File: src/rtl/rs_15_11_encoder_pkg.sv
// Shared RS(15,11) constants over GF(16), poly x^4+x+1.
// Generator g(x) = (x+a)(x+a^2)(x+a^3)(x+a^4), a = 4'h2.
package rs_pkg;

    localparam int N     = 15;
    localparam int K     = 11;
    localparam int NPAR  = 4;
    localparam int SYM_W = 4;

    localparam logic [SYM_W-1:0] G3 = 4'hD;
    localparam logic [SYM_W-1:0] G2 = 4'hC;
    localparam logic [SYM_W-1:0] G1 = 4'h8;
    localparam logic [SYM_W-1:0] G0 = 4'h7;

    typedef enum logic {
        DATA,
        PARITY
    } phase_e;

    function automatic logic [SYM_W-1:0] gf16_xtime(
        input logic [SYM_W-1:0] a
    );
        return {a[2:0], 1'b0} ^ (a[3] ? 4'h3 : 4'h0);
    endfunction

    // Constant operand folds this into a pure XOR network.
    function automatic logic [SYM_W-1:0] gf16_mul_const(
        input logic [SYM_W-1:0] a,
        input logic [SYM_W-1:0] c
    );
        logic [SYM_W-1:0] acc;
        logic [SYM_W-1:0] sh;
        acc = '0;
        sh  = a;
        for (int i = 0; i < SYM_W; i++) begin
            if (c[i]) acc = acc ^ sh;
            sh = gf16_xtime(sh);
        end
        return acc;
    endfunction

endpackage

File: src/rtl/rs_15_11_encoder_if.sv
// Symbol stream bundle for the RS(15,11) encoder.
// master drives message symbols and OUT_READY; slave is the encoder.
interface rs_15_11_encoder_if;
    import rs_pkg::*;

    logic [SYM_W-1:0] IN_SERIAL;
    logic             IN_VALID;
    logic             IN_READY;
    logic [SYM_W-1:0] OUT_SERIAL;
    logic             OUT_VALID;
    logic             OUT_READY;
    logic             OUT_LAST;

    modport master (
        output IN_SERIAL,
        output IN_VALID,
        output OUT_READY,
        input  IN_READY,
        input  OUT_SERIAL,
        input  OUT_VALID,
        input  OUT_LAST
    );

    modport slave (
        input  IN_SERIAL,
        input  IN_VALID,
        input  OUT_READY,
        output IN_READY,
        output OUT_SERIAL,
        output OUT_VALID,
        output OUT_LAST
    );

endinterface

File: src/rtl/rs_15_11_encoder_gf16_const_mult.sv
// GF(16) multiply by a fixed constant C.
// Used for the generator taps on the LFSR feedback symbol.
module gf16_const_mult
    import rs_pkg::*;
#(
    parameter logic [SYM_W-1:0] C = 4'h1
) (
    input  logic [SYM_W-1:0] din,
    output logic [SYM_W-1:0] dout
);

    assign dout = gf16_mul_const(din, C);

endmodule

File: src/rtl/rs_15_11_encoder.sv
// Systematic RS(15,11) encoder: 11 data symbols pass through,
// then 4 parity symbols shift out of the generator LFSR.
module rs_15_11_encoder
    import rs_pkg::*;
(
    input logic          CLK,
    input logic          RESET_GLOBAL,
    rs_15_11_encoder_if.slave bus
);

    localparam logic [3:0] LAST_DATA = 4'(K - 1);
    localparam logic [3:0] LAST_SYM  = 4'(N - 1);

    phase_e           phase;
    logic [3:0]       cnt;
    logic [SYM_W-1:0] r3, r2, r1, r0;
    logic [SYM_W-1:0] out_sym;
    logic             out_vld;
    logic             out_lst;

    logic             free;
    logic             in_rdy;
    logic [SYM_W-1:0] fb;
    logic [SYM_W-1:0] fb_g3, fb_g2, fb_g1, fb_g0;

    // The output slot is free when empty or being drained this cycle.
    assign free   = !out_vld || bus.OUT_READY;
    assign in_rdy = (phase == DATA) && free;
    assign fb     = bus.IN_SERIAL ^ r3;

    assign bus.IN_READY   = in_rdy;
    assign bus.OUT_SERIAL = out_sym;
    assign bus.OUT_VALID  = out_vld;
    assign bus.OUT_LAST   = out_lst;

    gf16_const_mult #(.C(G3)) u_g3 (.din(fb), .dout(fb_g3));
    gf16_const_mult #(.C(G2)) u_g2 (.din(fb), .dout(fb_g2));
    gf16_const_mult #(.C(G1)) u_g1 (.din(fb), .dout(fb_g1));
    gf16_const_mult #(.C(G0)) u_g0 (.din(fb), .dout(fb_g0));

    // Phase FSM, LFSR update/shift-out and output register.
    always_ff @(posedge CLK or negedge RESET_GLOBAL) begin
        if (!RESET_GLOBAL) begin
            phase   <= DATA;
            cnt     <= '0;
            r3      <= '0;
            r2      <= '0;
            r1      <= '0;
            r0      <= '0;
            out_sym <= '0;
            out_vld <= 1'b0;
            out_lst <= 1'b0;
        end else if (free) begin
            unique case (phase)
                DATA: begin
                    if (bus.IN_VALID) begin
                        r3      <= r2 ^ fb_g3;
                        r2      <= r1 ^ fb_g2;
                        r1      <= r0 ^ fb_g1;
                        r0      <= fb_g0;
                        out_sym <= bus.IN_SERIAL;
                        out_vld <= 1'b1;
                        out_lst <= 1'b0;
                        cnt     <= cnt + 4'd1;
                        if (cnt == LAST_DATA) phase <= PARITY;
                    end else begin
                        out_vld <= 1'b0;
                        out_lst <= 1'b0;
                    end
                end
                PARITY: begin
                    out_sym <= r3;
                    out_vld <= 1'b1;
                    if (cnt == LAST_SYM) begin
                        out_lst <= 1'b1;
                        cnt     <= '0;
                        r3      <= '0;
                        r2      <= '0;
                        r1      <= '0;
                        r0      <= '0;
                        phase   <= DATA;
                    end else begin
                        out_lst <= 1'b0;
                        cnt     <= cnt + 4'd1;
                        r3      <= r2;
                        r2      <= r1;
                        r1      <= r0;
                        r0      <= '0;
                    end
                end
            endcase
        end
    end

endmodule

File: src/flat_wrapper.sv
// flat-port wrapper written by rule: the top's interface ports become plain ports
module rs_15_11_encoder_flat import rs_pkg::*;
  (CLK, RESET_GLOBAL, bus_IN_SERIAL, bus_IN_VALID, bus_OUT_READY, bus_IN_READY, bus_OUT_SERIAL, bus_OUT_VALID, bus_OUT_LAST);
  rs_15_11_encoder_if bus_i ();
  input logic CLK;
  input logic RESET_GLOBAL;
  input wire logic [$bits(bus_i.IN_SERIAL)-1:0] bus_IN_SERIAL;
  input wire logic [$bits(bus_i.IN_VALID)-1:0] bus_IN_VALID;
  input wire logic [$bits(bus_i.OUT_READY)-1:0] bus_OUT_READY;
  output wire logic [$bits(bus_i.IN_READY)-1:0] bus_IN_READY;
  output wire logic [$bits(bus_i.OUT_SERIAL)-1:0] bus_OUT_SERIAL;
  output wire logic [$bits(bus_i.OUT_VALID)-1:0] bus_OUT_VALID;
  output wire logic [$bits(bus_i.OUT_LAST)-1:0] bus_OUT_LAST;
  assign bus_i.IN_SERIAL = bus_IN_SERIAL;
  assign bus_i.IN_VALID = bus_IN_VALID;
  assign bus_i.OUT_READY = bus_OUT_READY;
  assign bus_IN_READY = bus_i.IN_READY;
  assign bus_OUT_SERIAL = bus_i.OUT_SERIAL;
  assign bus_OUT_VALID = bus_i.OUT_VALID;
  assign bus_OUT_LAST = bus_i.OUT_LAST;
  rs_15_11_encoder u_core (.CLK(CLK), .RESET_GLOBAL(RESET_GLOBAL), .bus(bus_i));
endmodule
File: config.mk
export PLATFORM = asap7
export DESIGN_NAME = rs_15_11_encoder_flat
export DESIGN_NICKNAME = d
export VERILOG_FILES = /design/src/rtl/rs_15_11_encoder_pkg.sv /design/src/rtl/rs_15_11_encoder_if.sv /design/src/rtl/rs_15_11_encoder_gf16_const_mult.sv /design/src/rtl/rs_15_11_encoder.sv /design/src/flat_wrapper.sv
export SDC_FILE = /design/constraint.sdc
export NUM_CORES = 1
export LEC_CHECK = 0
export BUFFER_PORTS_ARGS = -buffer_cell BUFx2_ASAP7_75t_R
export CORE_MARGIN = 1.2
export CORE_UTILIZATION = 55
export CORNER = BC
export CTS_CLUSTER_SIZE = 16
export DETAILED_ROUTE_END_ITERATION = 12
export GPL_TIMING_DRIVEN = 0
export MAX_ROUTING_LAYER = M5
export PLACE_DENSITY = 0.76
export SYNTH_ARGS = -nofsm -noshare
export SYNTH_HDL_FRONTEND = slang
export SYNTH_SLANG_ARGS = --single-unit
File: constraint.sdc
# times in ps, capacitances in fF
create_clock -name CLK -period 327 [get_ports CLK]
set_input_delay 32.7 -clock CLK [delete_from_list [all_inputs] [get_ports CLK]]
set_output_delay 32.7 -clock CLK [all_outputs]
set_load 10 [all_outputs]
-- Word level (Yosys, flattened, before mapping)
Cells that the tools add are included.
- $add $sub $neg: 1
- eq/ne operators: 3
- muxes and demuxes: 27
- bitwise gates (word level): 13
- reductions and logical operators: 4
- operator list (cell ; count):
    4-bit case mux with 2 select lines ; 6
    4-bit two-way mux ; 10
    4-bit XOR ; 10
    4-bit == test, second input constant ; 2
    4-bit by 2-bit XOR with 4-bit output ; 2
    2-bit two-way mux ; 3
    1-bit case mux with 2 select lines ; 3
    1-bit two-way mux ; 5
    4-bit by 1-bit adder with 4-bit output, second input constant ; 1
    2-bit inequality test, second input constant ; 1
    2-bit AND reduction ; 1
    1-bit logical AND ; 1
    1-bit zero test ; 1
    1-bit logical OR ; 1
    1-bit inverter ; 1
- register bits: 27
- output and inout port bits: 7
- logic and storage cells: 57

-- Depth between registers and ports, before layout
Gate-level depths: netlist (run 1).
- depth after elaboration: 11
- depth in mapped cells: 7
- depth with buffers taken out: 5

-- Hierarchy
From an unflattened synthesis (run 1), not the netlist that was laid out.
- cell total of the unflattened synthesis: 162
- area total of the unflattened synthesis: 25.121 µm²
- by module, submodules not included (module ; times used ; cells an instance ; area an instance (µm²) ; sequential area each (µm²)):
    rs_15_11_encoder ; 1 ; 144 ; 22.322 ; 10.235
    gf16_const_mult at u_core.u_g0 ; 1 ; 6 ; 1.050 ; 0.000
    gf16_const_mult at u_core.u_g2 ; 1 ; 4 ; 0.656 ; 0.000
    gf16_const_mult at u_core.u_g1 ; 1 ; 4 ; 0.598 ; 0.000
    gf16_const_mult at u_core.u_g3 ; 1 ; 4 ; 0.496 ; 0.000

-- Least setup slack after synthesis (run 1)
Ideal clock, no wire load.
- path kind: register to register
- start point: register u_core.r3[1]
- end point: register u_core.r3[0]
- library setup time: 14.5 ps
- data arrival time: 174.6 ps
- data required time: 312.5 ps
- setup slack: 137.9 ps
- stages on the path, launching flop included: 6
- period minus slack after synthesis: 189.1 ps
- path through: DFFASRHQNx1 > XNOR2x2 > XOR2x2 > XNOR2x1 > AND4x2 > OR3x2
- cells in the longest elaborated chain, start to end: 9
- ends and longest elaborated chain (what ; RTL line ; text):
    from (decl) ; rs_15_11_encoder.sv:16 ; logic [SYM_W-1:0] r3, r2, r1, r0;
    from (signal assigned) ; rs_15_11_encoder.sv:57 ; r3 <= r2 ^ fb_g3;
    from (signal assigned) ; rs_15_11_encoder.sv:85 ; r3 <= r2;
    4-bit XOR ; rs_15_11_encoder.sv:29 ; assign fb = bus.IN_SERIAL ^ r3;
    4-bit XOR ; rs_15_11_encoder_pkg.sv:23 ; return {a[2:0], 1'b0} ^ (a[3] ? 4'h3 : 4'h0);
    4-bit by 2-bit XOR with 4-bit output ; rs_15_11_encoder_pkg.sv:23 ;
    2-bit two-way mux ; rs_15_11_encoder_pkg.sv:23 ;
    4-bit by 2-bit XOR with 4-bit output ; rs_15_11_encoder_pkg.sv:23 ;
    4-bit XOR ; rs_15_11_encoder_pkg.sv:36 ; if (c[i]) acc = acc ^ sh;
    4-bit XOR ; rs_15_11_encoder.sv:57 ;
    4-bit two-way mux ; rs_15_11_encoder.sv:56 ; if (bus.IN_VALID) begin
    4-bit case mux with 2 select lines ; rs_15_11_encoder.sv:54 ; unique case (phase)
Every way passes these cells. The select of a mux whose other input is x is not followed.
A chain may end at the register's enable or synchronous reset.

-- Final worst setup path (run 1)
- start point: register u_core.phase
- end point: output port bus_IN_READY
- cells in the longest elaborated chain, start to end: 2
- ends and longest elaborated chain (what ; RTL line ; text):
    from (decl) ; rs_15_11_encoder.sv:14 ; phase_e phase;
    from (signal assigned) ; rs_15_11_encoder.sv:44 ; phase <= DATA;
    from (signal assigned) ; rs_15_11_encoder.sv:65 ; if (cnt == LAST_DATA) phase <= PARITY;
    from (signal assigned) ; rs_15_11_encoder.sv:81 ; phase <= DATA;
    1-bit inverter ; rs_15_11_encoder.sv:28 ; assign in_rdy = (phase == DATA) && free;
    1-bit logical AND ; rs_15_11_encoder.sv:28 ;
    to (decl) ; flat_wrapper.sv:10 ; output wire logic [$bits(bus_i.IN_READY)-1:0] bus_IN_READY;
Every way passes these cells.

==> results of run 1 <==
==> final timing paths <==
path,depth (start not counted),to,slack (ps),startpoint
min in group CLK,2,u_core.bus.OUT_VALID,13,bus_IN_VALID
worst max register to register,5,u_core.r3[0],128,u_core.r3[1]
worst max-delay path,4,bus_IN_READY,120,u_core.phase
worst min register to register,1,u_core.bus.OUT_LAST,39,u_core.bus.OUT_LAST
worst min-delay path,1,u_core.bus.OUT_SERIAL[1],3,RESET_GLOBAL
max in group asynchronous,1,u_core.r1[2],303,RESET_GLOBAL
==> state kept, by name, summed over array words and instances, names as in the netlist <==
signal,cells
u_core.phase,1
u_core.bus.OUT_VALID,1
u_core.r1,4
u_core.cnt,4
u_core.r3,4
u_core.bus.OUT_LAST,1
u_core.bus.OUT_SERIAL,4
u_core.r2,4
u_core.r0,4
==> power breakdown <==
group          total, uW  internal, uW  switching [uW]
clock network       54.0          16.5            37.5
registers            267           208            58.7
logic                585           300             285
total                906           525             382
==> stage by stage <==
stage | hold WS, ps | area [sq um] | setup WS, ps
CTS | 4.09 | 27.4 | 119
detailed placement | 38.7 | 27.1 | 131
floorplan | 15.8 | 24.7 | 138
finish | 2.53 | 27.4 | 120
global route | 3.11 | 27.4 | 113
global placement | 38.0 | 27.1 | 133
==> metal layers <==
metal  share of wire (%)  track usage (%)  wire (um)  vias to the layer above
M1                     -                -          -                      569
M2                    37             15.1        155                      896
M3                    52             15.2        218                       93
M4                   8.4             1.41         35                        8
M5                   1.7             1.58          7                        0
M6                     0                -          0                        0
M7                     0                -          0                        -
==> cell usage in the layout (no fill, tap or decap), drive strengths merged, types with 6 or more instances in the layout <==
cell | netlist | routed
OAI22 | 7 | 7
NOR2 | 8 | 8
OR3 | 7 | 7
AO21 | 7 | 7
BUF | 8 | 26
INV | 13 | 13
XOR2 | 6 | 6
AND3 | 6 | 6
TIEHI | 1 | 27
DFFASRHQN | 27 | 27
NAND2 | 10 | 10
XNOR2 | 15 | 15
==> critical path, delay by kind of cell, from the launching register on <==
| kind | cells | cell delay, ps |
|---|---|---|
| buffers and inverters | 3 | 72 |
| flip-flops | 1 | 43 |
| AND/OR/NAND/NOR | 1 | 21 |
==> area by class of cell <==
cell class | instances | area (sq um) | area share [%]
Buffer | 8 | 0.656 | 2.39
Clock buffer | 4 | 0.292 | 1.06
Inverter | 13 | 0.583 | 2.13
Multi-Input combinational cell | 101 | 12.1 | 44.1
Sequential cell | 27 | 10.2 | 37.4
Tap cell | 46 | 1.34 | 4.90
Tie cell | 27 | 1.18 | 4.31
Timing Repair Buffer | 14 | 1.02 | 3.73
==> cell families (layout without fill, tap and decap cells) <==
family	Yosys count	in the layout
compound gates	35	35
xor+xnor	21	21
buf+inv	21	39
flops	27	27
other cells	1	27
simple gates	45	45
==> impl_results.md, run 1 <==
* Synthesized instance count at 150
* Mean Syn Cell Area at approximately 0.16 sq um
* Post-synthesis compound-gate area fraction at about a fifth
* Top FF cell, synth: DFFASRHQNx1
* Power per cell area at about 33000 nW/um^2
* Slowest CP cell: DFFASRHQNx1
* Mapped Area at roughly 24 sq um
* Status: completed
* Vias per Instance at about 6.5
* Drt pass-1 iters at 3
* Gr usage total at under 10%
* Clk_skew at 3.52 ps
* CTS tree: built
* CP Max Fanout at 10
* Maximum clock rate at between 4000 and 5000 MHz
* Non-Filler Instances at 240
* Diode count at 0
* Fin util at about two thirds
* Nets at around 200
* Worst path max stage delay at between 40 and 50 ps
* Area contributors post-synth: DFFASRHQNx1 43%, XNOR2x2 8.2%, OAI22x1 4.3%
* DRC Markers at 0
* Critical Path Start Type: flop
* DP Cell Count at roughly 240
* Core area at approximately 40 sq um
* Die width at about 9 um
* Starting Density at 58.7%
* Final wirelength at between 400 and 500 um
* Xor-xnor portion of the synthesized cell area at ~14%
* Cell Chain, Critical Path: BUFx3 > BUFx2 > AND2x2 > BUFx2
* Hold_buf cts at 0
* Post-synth top area share at a little over two fifths
* Area Growth Syn to Fin at 16.1%
* CTS resizes at 0
* Max-slew violations at 0
* Largest net degree at the start of global routing at 28
* Post-DP HPWL at just over 300 um
* First-pass GRT wire length at a little over 700 um
* Critical path capture point type: primary output
* DIE AREA at roughly 80 sq um
* Min Tclk post-route at roughly 210 ps
* Die outline height at around 9.0 um
* Post-synth ARST share at between 90% and 100%
* # port buffers at 14
* Simple-Gate Fraction of Synth Area at roughly 18%
* Max VDD drop at approximately 0.0088 V
* Synth cell types at 30
* Cell accounting for the most synthesized area: DFFASRHQNx1
* Worst slew pin tran at ~90 ps
* Final worst path period share at roughly 63%
* Clock Latency Late Sink at around 37 ps
* Share of cells above drive strength 1 at 33.5%
* Fillers at between 200 and 250
* Hold Path Class: in2async
* Crit path DAT at approximately 170 ps
* Routed wire length per instance at approximately 1.7 um
* Vias in the first global route at ~1600
* GPL Wtd Cong at between 0.5 and 0.6
* Cell mode on critical path: BUFx2
* Total Power at just over 900 uW
* Row count at 23
* Yosys warns at 1
* Final TNS setup at 0 ps
* Slew headroom at between 70% and 80%
* CP Data Required Time at just under 300 ps
* # setup viols final at 0
* Largest family of logic cells by synthesized area: compound AO/OA/AOI/OAI gates
* Clk root buf: BUFx2
* LEAKAGE at 0.0134 uW
* CP Class: reg2out
* Clock Sinks at 27
* Sequential fraction of the synthesis area at approximately 43%
* DR iter-0 viols at 31
* Vias at roughly 1600
* GRT overflow at 0
* Max Cap Viol at 0
* Setup bufs post-CTS at 0
* Worst-path clk slew at about 34 ps
* Clock Path Buffers at 2
* Most frequent cell after synthesis: DFFASRHQNx1
* Synth cell count leaders: 27 x DFFASRHQNx1, 12 x INVx1, 12 x XNOR2x2
* Cts bufs inserted at 3
* RSZ-0062 raised after global routing: no
* Antenna Nets Post-Route at 0
* Ports at 15
* Adder-cell share of the synthesized area at 0%
* Htree depth at 1
* Final hold vios at 0
* Yosys reg bits at 27
Note: power is estimated with default switching activity, not from simulation.
==> run 2, diff against run 1 <==
--- a/config.mk
+++ b/config.mk
@@ -7,13 +7,13 @@
 export LEC_CHECK = 0
 export BUFFER_PORTS_ARGS = -buffer_cell BUFx2_ASAP7_75t_R
 export CORE_MARGIN = 1.2
-export CORE_UTILIZATION = 55
+export CORE_UTILIZATION = 53
 export CORNER = BC
 export CTS_CLUSTER_SIZE = 16
 export DETAILED_ROUTE_END_ITERATION = 12
 export GPL_TIMING_DRIVEN = 0
 export MAX_ROUTING_LAYER = M5
-export PLACE_DENSITY = 0.76
+export PLACE_DENSITY = 0.77
 export SYNTH_ARGS = -nofsm -noshare
 export SYNTH_HDL_FRONTEND = slang
 export SYNTH_SLANG_ARGS = --single-unit
==> constraint.sdc (replaced) <==
# times in ps, capacitances in fF
create_clock -name CLK -period 170 [get_ports CLK]
set_input_delay 17 -clock CLK [delete_from_list [all_inputs] [get_ports CLK]]
set_output_delay 17 -clock CLK [all_outputs]
set_load 10 [all_outputs]
==> impl_results.md, run 2 (synthesis results as in run 1) <==
* Htree depth at 1
* # setup viols final at 14
* Final TNS setup at -84.7 ps
* Clock Latency Late Sink at between 30 and 40 ps
* Failing checks: setup timing
* Antenna Nets Post-Route at 0
* CTS tree: built
* Final hold vios at 0
* Clock Sinks at 27
* Ports at 15
* Pre-CTS setup slack at -24.4 ps
* Routed wire length per instance at around 1.7 um
* GPL Wtd Cong at around 0.54
* Vias in the first global route at 1562
* Clock Path Buffers at 2
* Drt pass-1 iters at 2
* Status: finished with violations
* Crit path DAT at around 210 ps
* Diode count at 0
* Critical path capture point type: flop
* Power per cell area at 63800 nW/um^2
* Final setup margin at -13.9 ps
* Share of cells above drive strength 1 at a little over two fifths
* Internal Pwr Total at around 1200 uW
* Non-Filler Instances at 272
* RSZ-0062 raised after global routing: yes
* Logic pwr share at a little over two thirds
* Sw frac at between 30% and 40%
* Part of the power in registers at 25.5%
* Min Tclk post-route at 184 ps
* Gr usage total at a little under a tenth
* Worst slew pin tran at ~87 ps
* Starting Density at 55.3%
* Final wirelength at ~450 um
* Max Cap Viol at 0
* DR iter-0 viols at 11
* Hold Path Class: in2reg
* Core area at between 40 and 50 sq um
* DIE AREA at 82.3 sq um
* Final worst path period share at 108%
* Vias at between 1500 and 2000
* Cts bufs inserted at 3
* CP Max Fanout at 4
* Largest net degree at the start of global routing at 28
* Vias per Instance at roughly 6
* Placed Area at 27.2 sq um
* Clock network power share at between 5 and 6%
* Total Power at between 1500 and 2000 uW
* Slew headroom at 72.8%
* Row count at 24
* Die outline height at around 9 um
* Sw Pwr at between 700 and 800 uW
* DRC Markers at 0
* CP Data Required Time at around 200 ps
* Area Growth Syn to Fin at 31.6%
* Commonest non-fill, non-tap cells in the layout: 27 x DFFASRHQNx1, 27 x TIEHIx1, 23 x BUFx2, 23 x BUFx3, 12 x XNOR2x2
* Nets at between 200 and 250
* Post-DP HPWL at roughly 300 um
* Clk_skew at about 4.7 ps
* # port buffers at 14
* Max-slew violations at 0
* Clk root buf: BUFx2
* GRT overflow at 0
* Worst-path clk slew at 34 ps
* Final Instance Area at 31.1 sq um
* DP Cell Count at between 200 and 250
* Die width at ~9.1 um
* Fillers at roughly 210
* LEAKAGE at around 0.017 uW
* Max VDD drop at 0.0129 V
* Critical Path Start Type: flop
* First-pass GRT wire length at between 700 and 800 um
* CP Class: reg2reg
* Maximum clock rate at between 5000 and 6000 MHz
==> run 2: worst max-delay path, stage by stage (launching register included) <==
cell	delay [ps]
DFFASRHQNx1	51
XOR2x2	30
XOR2x2	30
XNOR2x1	20
AND4x2	27
OR3x2	12
==> run 2: what timing repair did <==
item	CTS	global route
endpoints found under the hold margin	29	0
gates cloned	1	0
setup buffers	17	9
hold buffers	5	0
pin swaps	11	12
gates resized for setup	10	12
setup endpoints to repair	20	20
==> run 2: path summary, 6_finish.rpt <==
path	from	to	slack, ps	cells after the start
worst min-delay path	bus_IN_SERIAL[1]	u_core.bus.OUT_SERIAL[1]	5	4
min in group asynchronous	RESET_GLOBAL	u_core.bus.OUT_SERIAL[3]	12	3
worst max register to register	u_core.r3[2]	u_core.r3[0]	-14	5
max in group asynchronous	RESET_GLOBAL	u_core.bus.OUT_SERIAL[0]	111	4
worst min register to register	u_core.bus.OUT_LAST	u_core.bus.OUT_LAST	39	1
worst max-delay path	u_core.r3[2]	u_core.r3[0]	-14	5
==> run 2: final cells by class <==
cell class / count / area (sq um) / share of cell area, %
Tap cell: 48 / 1.40 / 4.51
Sequential cell: 27 / 10.2 / 33.0
Timing Repair Buffer: 46 / 4.17 / 13.4
Multi-Input combinational cell: 101 / 12.2 / 39.4
Tie cell: 27 / 1.18 / 3.80
Inverter: 13 / 0.656 / 2.11
Clock buffer: 4 / 0.292 / 0.939
Buffer: 6 / 0.889 / 2.86
==> run 2: per-stage QoR <==
step	hold slack, ps	util (%)
finish	5.14	72.7
floorplan	0.0965	-
global route	4.49	72.7
CTS	4.73	69.5
detailed placement	33.7	63.8
global placement	32.9	63.8
==> run 2: power by group through the flow <==
stage               combinational (uW)  clock, uW  sequential, uW
floorplan                         1030          0             507
detailed placement                1130          0             521
finish                            1370        102             504
CTS                               1290        104             504
global route                      1430        110             512
global placement                  1120          0             516
==> run 2: per-layer routing <==
metal  vias up  share of wire [%]  track usage (%)  routed length (um)
M1         628                  -                -                   -
M2         954                 39             16.1                 174
M3          83                 52             15.3                 236
M4          10                6.7             1.34                  30
M5           0                2.2             1.93                  10
M6           0                  0                -                   0
M7           -                  0                -                   0
==> run 3, diff against run 2 <==
--- a/config.mk
+++ b/config.mk
@@ -14,6 +14,7 @@
 export GPL_TIMING_DRIVEN = 0
 export MAX_ROUTING_LAYER = M5
 export PLACE_DENSITY = 0.77
+export REMOVE_ABC_BUFFERS = 1
 export SYNTH_ARGS = -nofsm -noshare
 export SYNTH_HDL_FRONTEND = slang
 export SYNTH_SLANG_ARGS = --single-unit
==> impl_results.md, run 3 (synthesis results as in run 1) <==
* Status: finished with violations
* Failing checks: setup timing
* Clk_skew at between 4 and 5 ps
* Max VDD drop at 0.0146 V
* # port buffers at 14
* Sw frac at about two fifths
* Max Cap Viol at 0
* Vias per Instance at roughly 6.4
* Cts bufs inserted at 3
* Htree depth at 1
* Slew headroom at 71.5%
* Internal Pwr Total at 1240 uW
* Nets at approximately 250
* Vias in the first global route at around 1700
* CTS tree: built
* Most common cell after layout, fill and taps aside: BUFx3
* Clk root buf: BUFx2
* Ports at 15
* DIE AREA at a little over 80 sq um
* Worst-path clk slew at around 34 ps
* Share of cells above drive strength 1 at 47.0%
* GRT overflow at 0
* Clock Sinks at 27
* Final hold vios at 0
* LEAKAGE at ~0.017 uW
* Row count at 24
* Maximum clock rate at roughly 5500 MHz
* Part of the power in registers at 24.6%
* Critical path capture point type: flop
* Crit path DAT at between 200 and 250 ps
* # setup viols final at 14
* Final wirelength at slightly above 500 um
* Diode count at 0
* Clock Latency Late Sink at roughly 39 ps
* Die width at roughly 9.1 um
* Die outline height at between 9 and 10 um
* Commonest non-fill, non-tap cells in the layout: 39 x BUFx3, 27 x DFFASRHQNx1, 27 x TIEHIx1
* Final Instance Area at 31.8 sq um
* CP Data Required Time at 196 ps
* RSZ-0062 raised after global routing: yes
* Final TNS setup at -73.3 ps
* Drt pass-1 iters at 2
* Post-DP HPWL at about 300 um
* Clock Path Buffers at 2
* Critical Path Start Type: flop
* Worst slew pin tran at between 90 and 100 ps
* Largest net degree at the start of global routing at 28
* WHS Path Cells at 4
* Power per cell area at about 65000 nW/um^2
* Hold Path Class: in2reg
* Vias at roughly 1800
* Clock network power share at 5.1%
* CP Max Fanout at 4
* Fillers at about 190
* Max-slew violations at 0
* Gr usage total at 10.2%
* Final worst path period share at 107%
* Starting Density at between 50% and 60%
* Final setup margin at -12.7 ps
* GPL Wtd Cong at 0.548
* Min Tclk post-route at 183 ps
* First-pass GRT wire length at 809 um
* Total Power at 2060 uW
* Routed wire length per instance at around 1.8 um
* DRC Markers at 0
* Sw Pwr at approximately 830 uW
* Antenna Nets Post-Route at 0
* Logic pwr share at 70.3%
* Core area at around 43 sq um
* DR iter-0 viols at 73
* Placed Area at 26.5 sq um
* Worst Reg-to-Reg Cells at 5
* Area Growth Syn to Fin at 34.8%
* CP Class: reg2reg
run 3: cell count changes in the layout (fill, tap and decap cells not counted), moves of 2 or more:
cell and change:
BUFx2 -2, BUFx12f -2, NAND2x1 -2, BUFx3 +16, NAND2x2 +2
run 3: path summary, 6_finish.rpt:
path	start	to	slack, ps
worst max-delay path	u_core.r3[2]	u_core.r3[0]	-13
worst min-delay path	bus_IN_SERIAL[3]	u_core.bus.OUT_SERIAL[3]	4
worst max register to register	u_core.r3[2]	u_core.r3[0]	-13
worst min register to register	u_core.bus.OUT_LAST	u_core.bus.OUT_LAST	39
max in group asynchronous	RESET_GLOBAL	u_core.r2[1]	138
min in group asynchronous	RESET_GLOBAL	u_core.cnt[0]	10
run 3: power by group through the flow:
stage               Sequential (uW)  Combinational [uW]  Clock [uW]
floorplan                       542                 963           0
detailed placement              563                1070           0
global route                    513                1500         111
global placement                555                1040           0
CTS                             504                1370         104
finish                          507                1450         106
run 3: metrics by stage:
| stage | hold slack, ps | utilization [%] | worst slack (ps) | std cells |
|---|---|---|---|---|
| 4_1_cts | 0.0406 | 71.1 | -13.2 | 268 |
| 2_1_floorplan | 0.0965 | - | -87.6 | 168 |
| 3_5_place_dp | 33.4 | 62.1 | -125 | 230 |
| 5_1_grt | 4.39 | 74.5 | -15.2 | 284 |
| 6_report | 4.44 | 74.5 | -12.7 | 284 |
| 3_3_place_gp | 32.9 | 62.1 | -118 | 230 |
run 3: routing by layer:
layer	global-route usage (%)	wire (um)	share of wire, %
M2	16.4	173	33
M3	17.9	285	55
M4	1.28	46	8.9
M5	2.14	14	2.7
M6	-	0	0
M7	-	0	0
run 3: cell type report:
| cell class | count | area (sq um) | share of cell area, % |
|---|---|---|---|
| well taps | 48 | 1.40 | 4.40 |
| multi-input cells | 102 | 12.5 | 39.1 |
| clock buffers | 4 | 0.292 | 0.917 |
| repair buffers | 63 | 5.64 | 17.7 |
| tie cells | 27 | 1.18 | 3.71 |
| inverters | 13 | 0.612 | 1.92 |
| flip-flops and latches | 27 | 10.2 | 32.2 |
run 3: what timing repair did:
action,4_1_cts,5_1_grt
endpoints found under the hold margin,29,7
gates resized for setup,11,6
hold buffers,3,1
pin swaps,22,21
gates cloned,1,0
setup buffers,30,16
setup endpoints to repair,28,20
run 3: worst max-delay path, stage by stage, from the launching register on:
cell	delay (ps)
DFFASRHQNx1	50
XOR2x2	31
XOR2x2	31
XNOR2x1	20
AND4x2	26
OR3x2	12
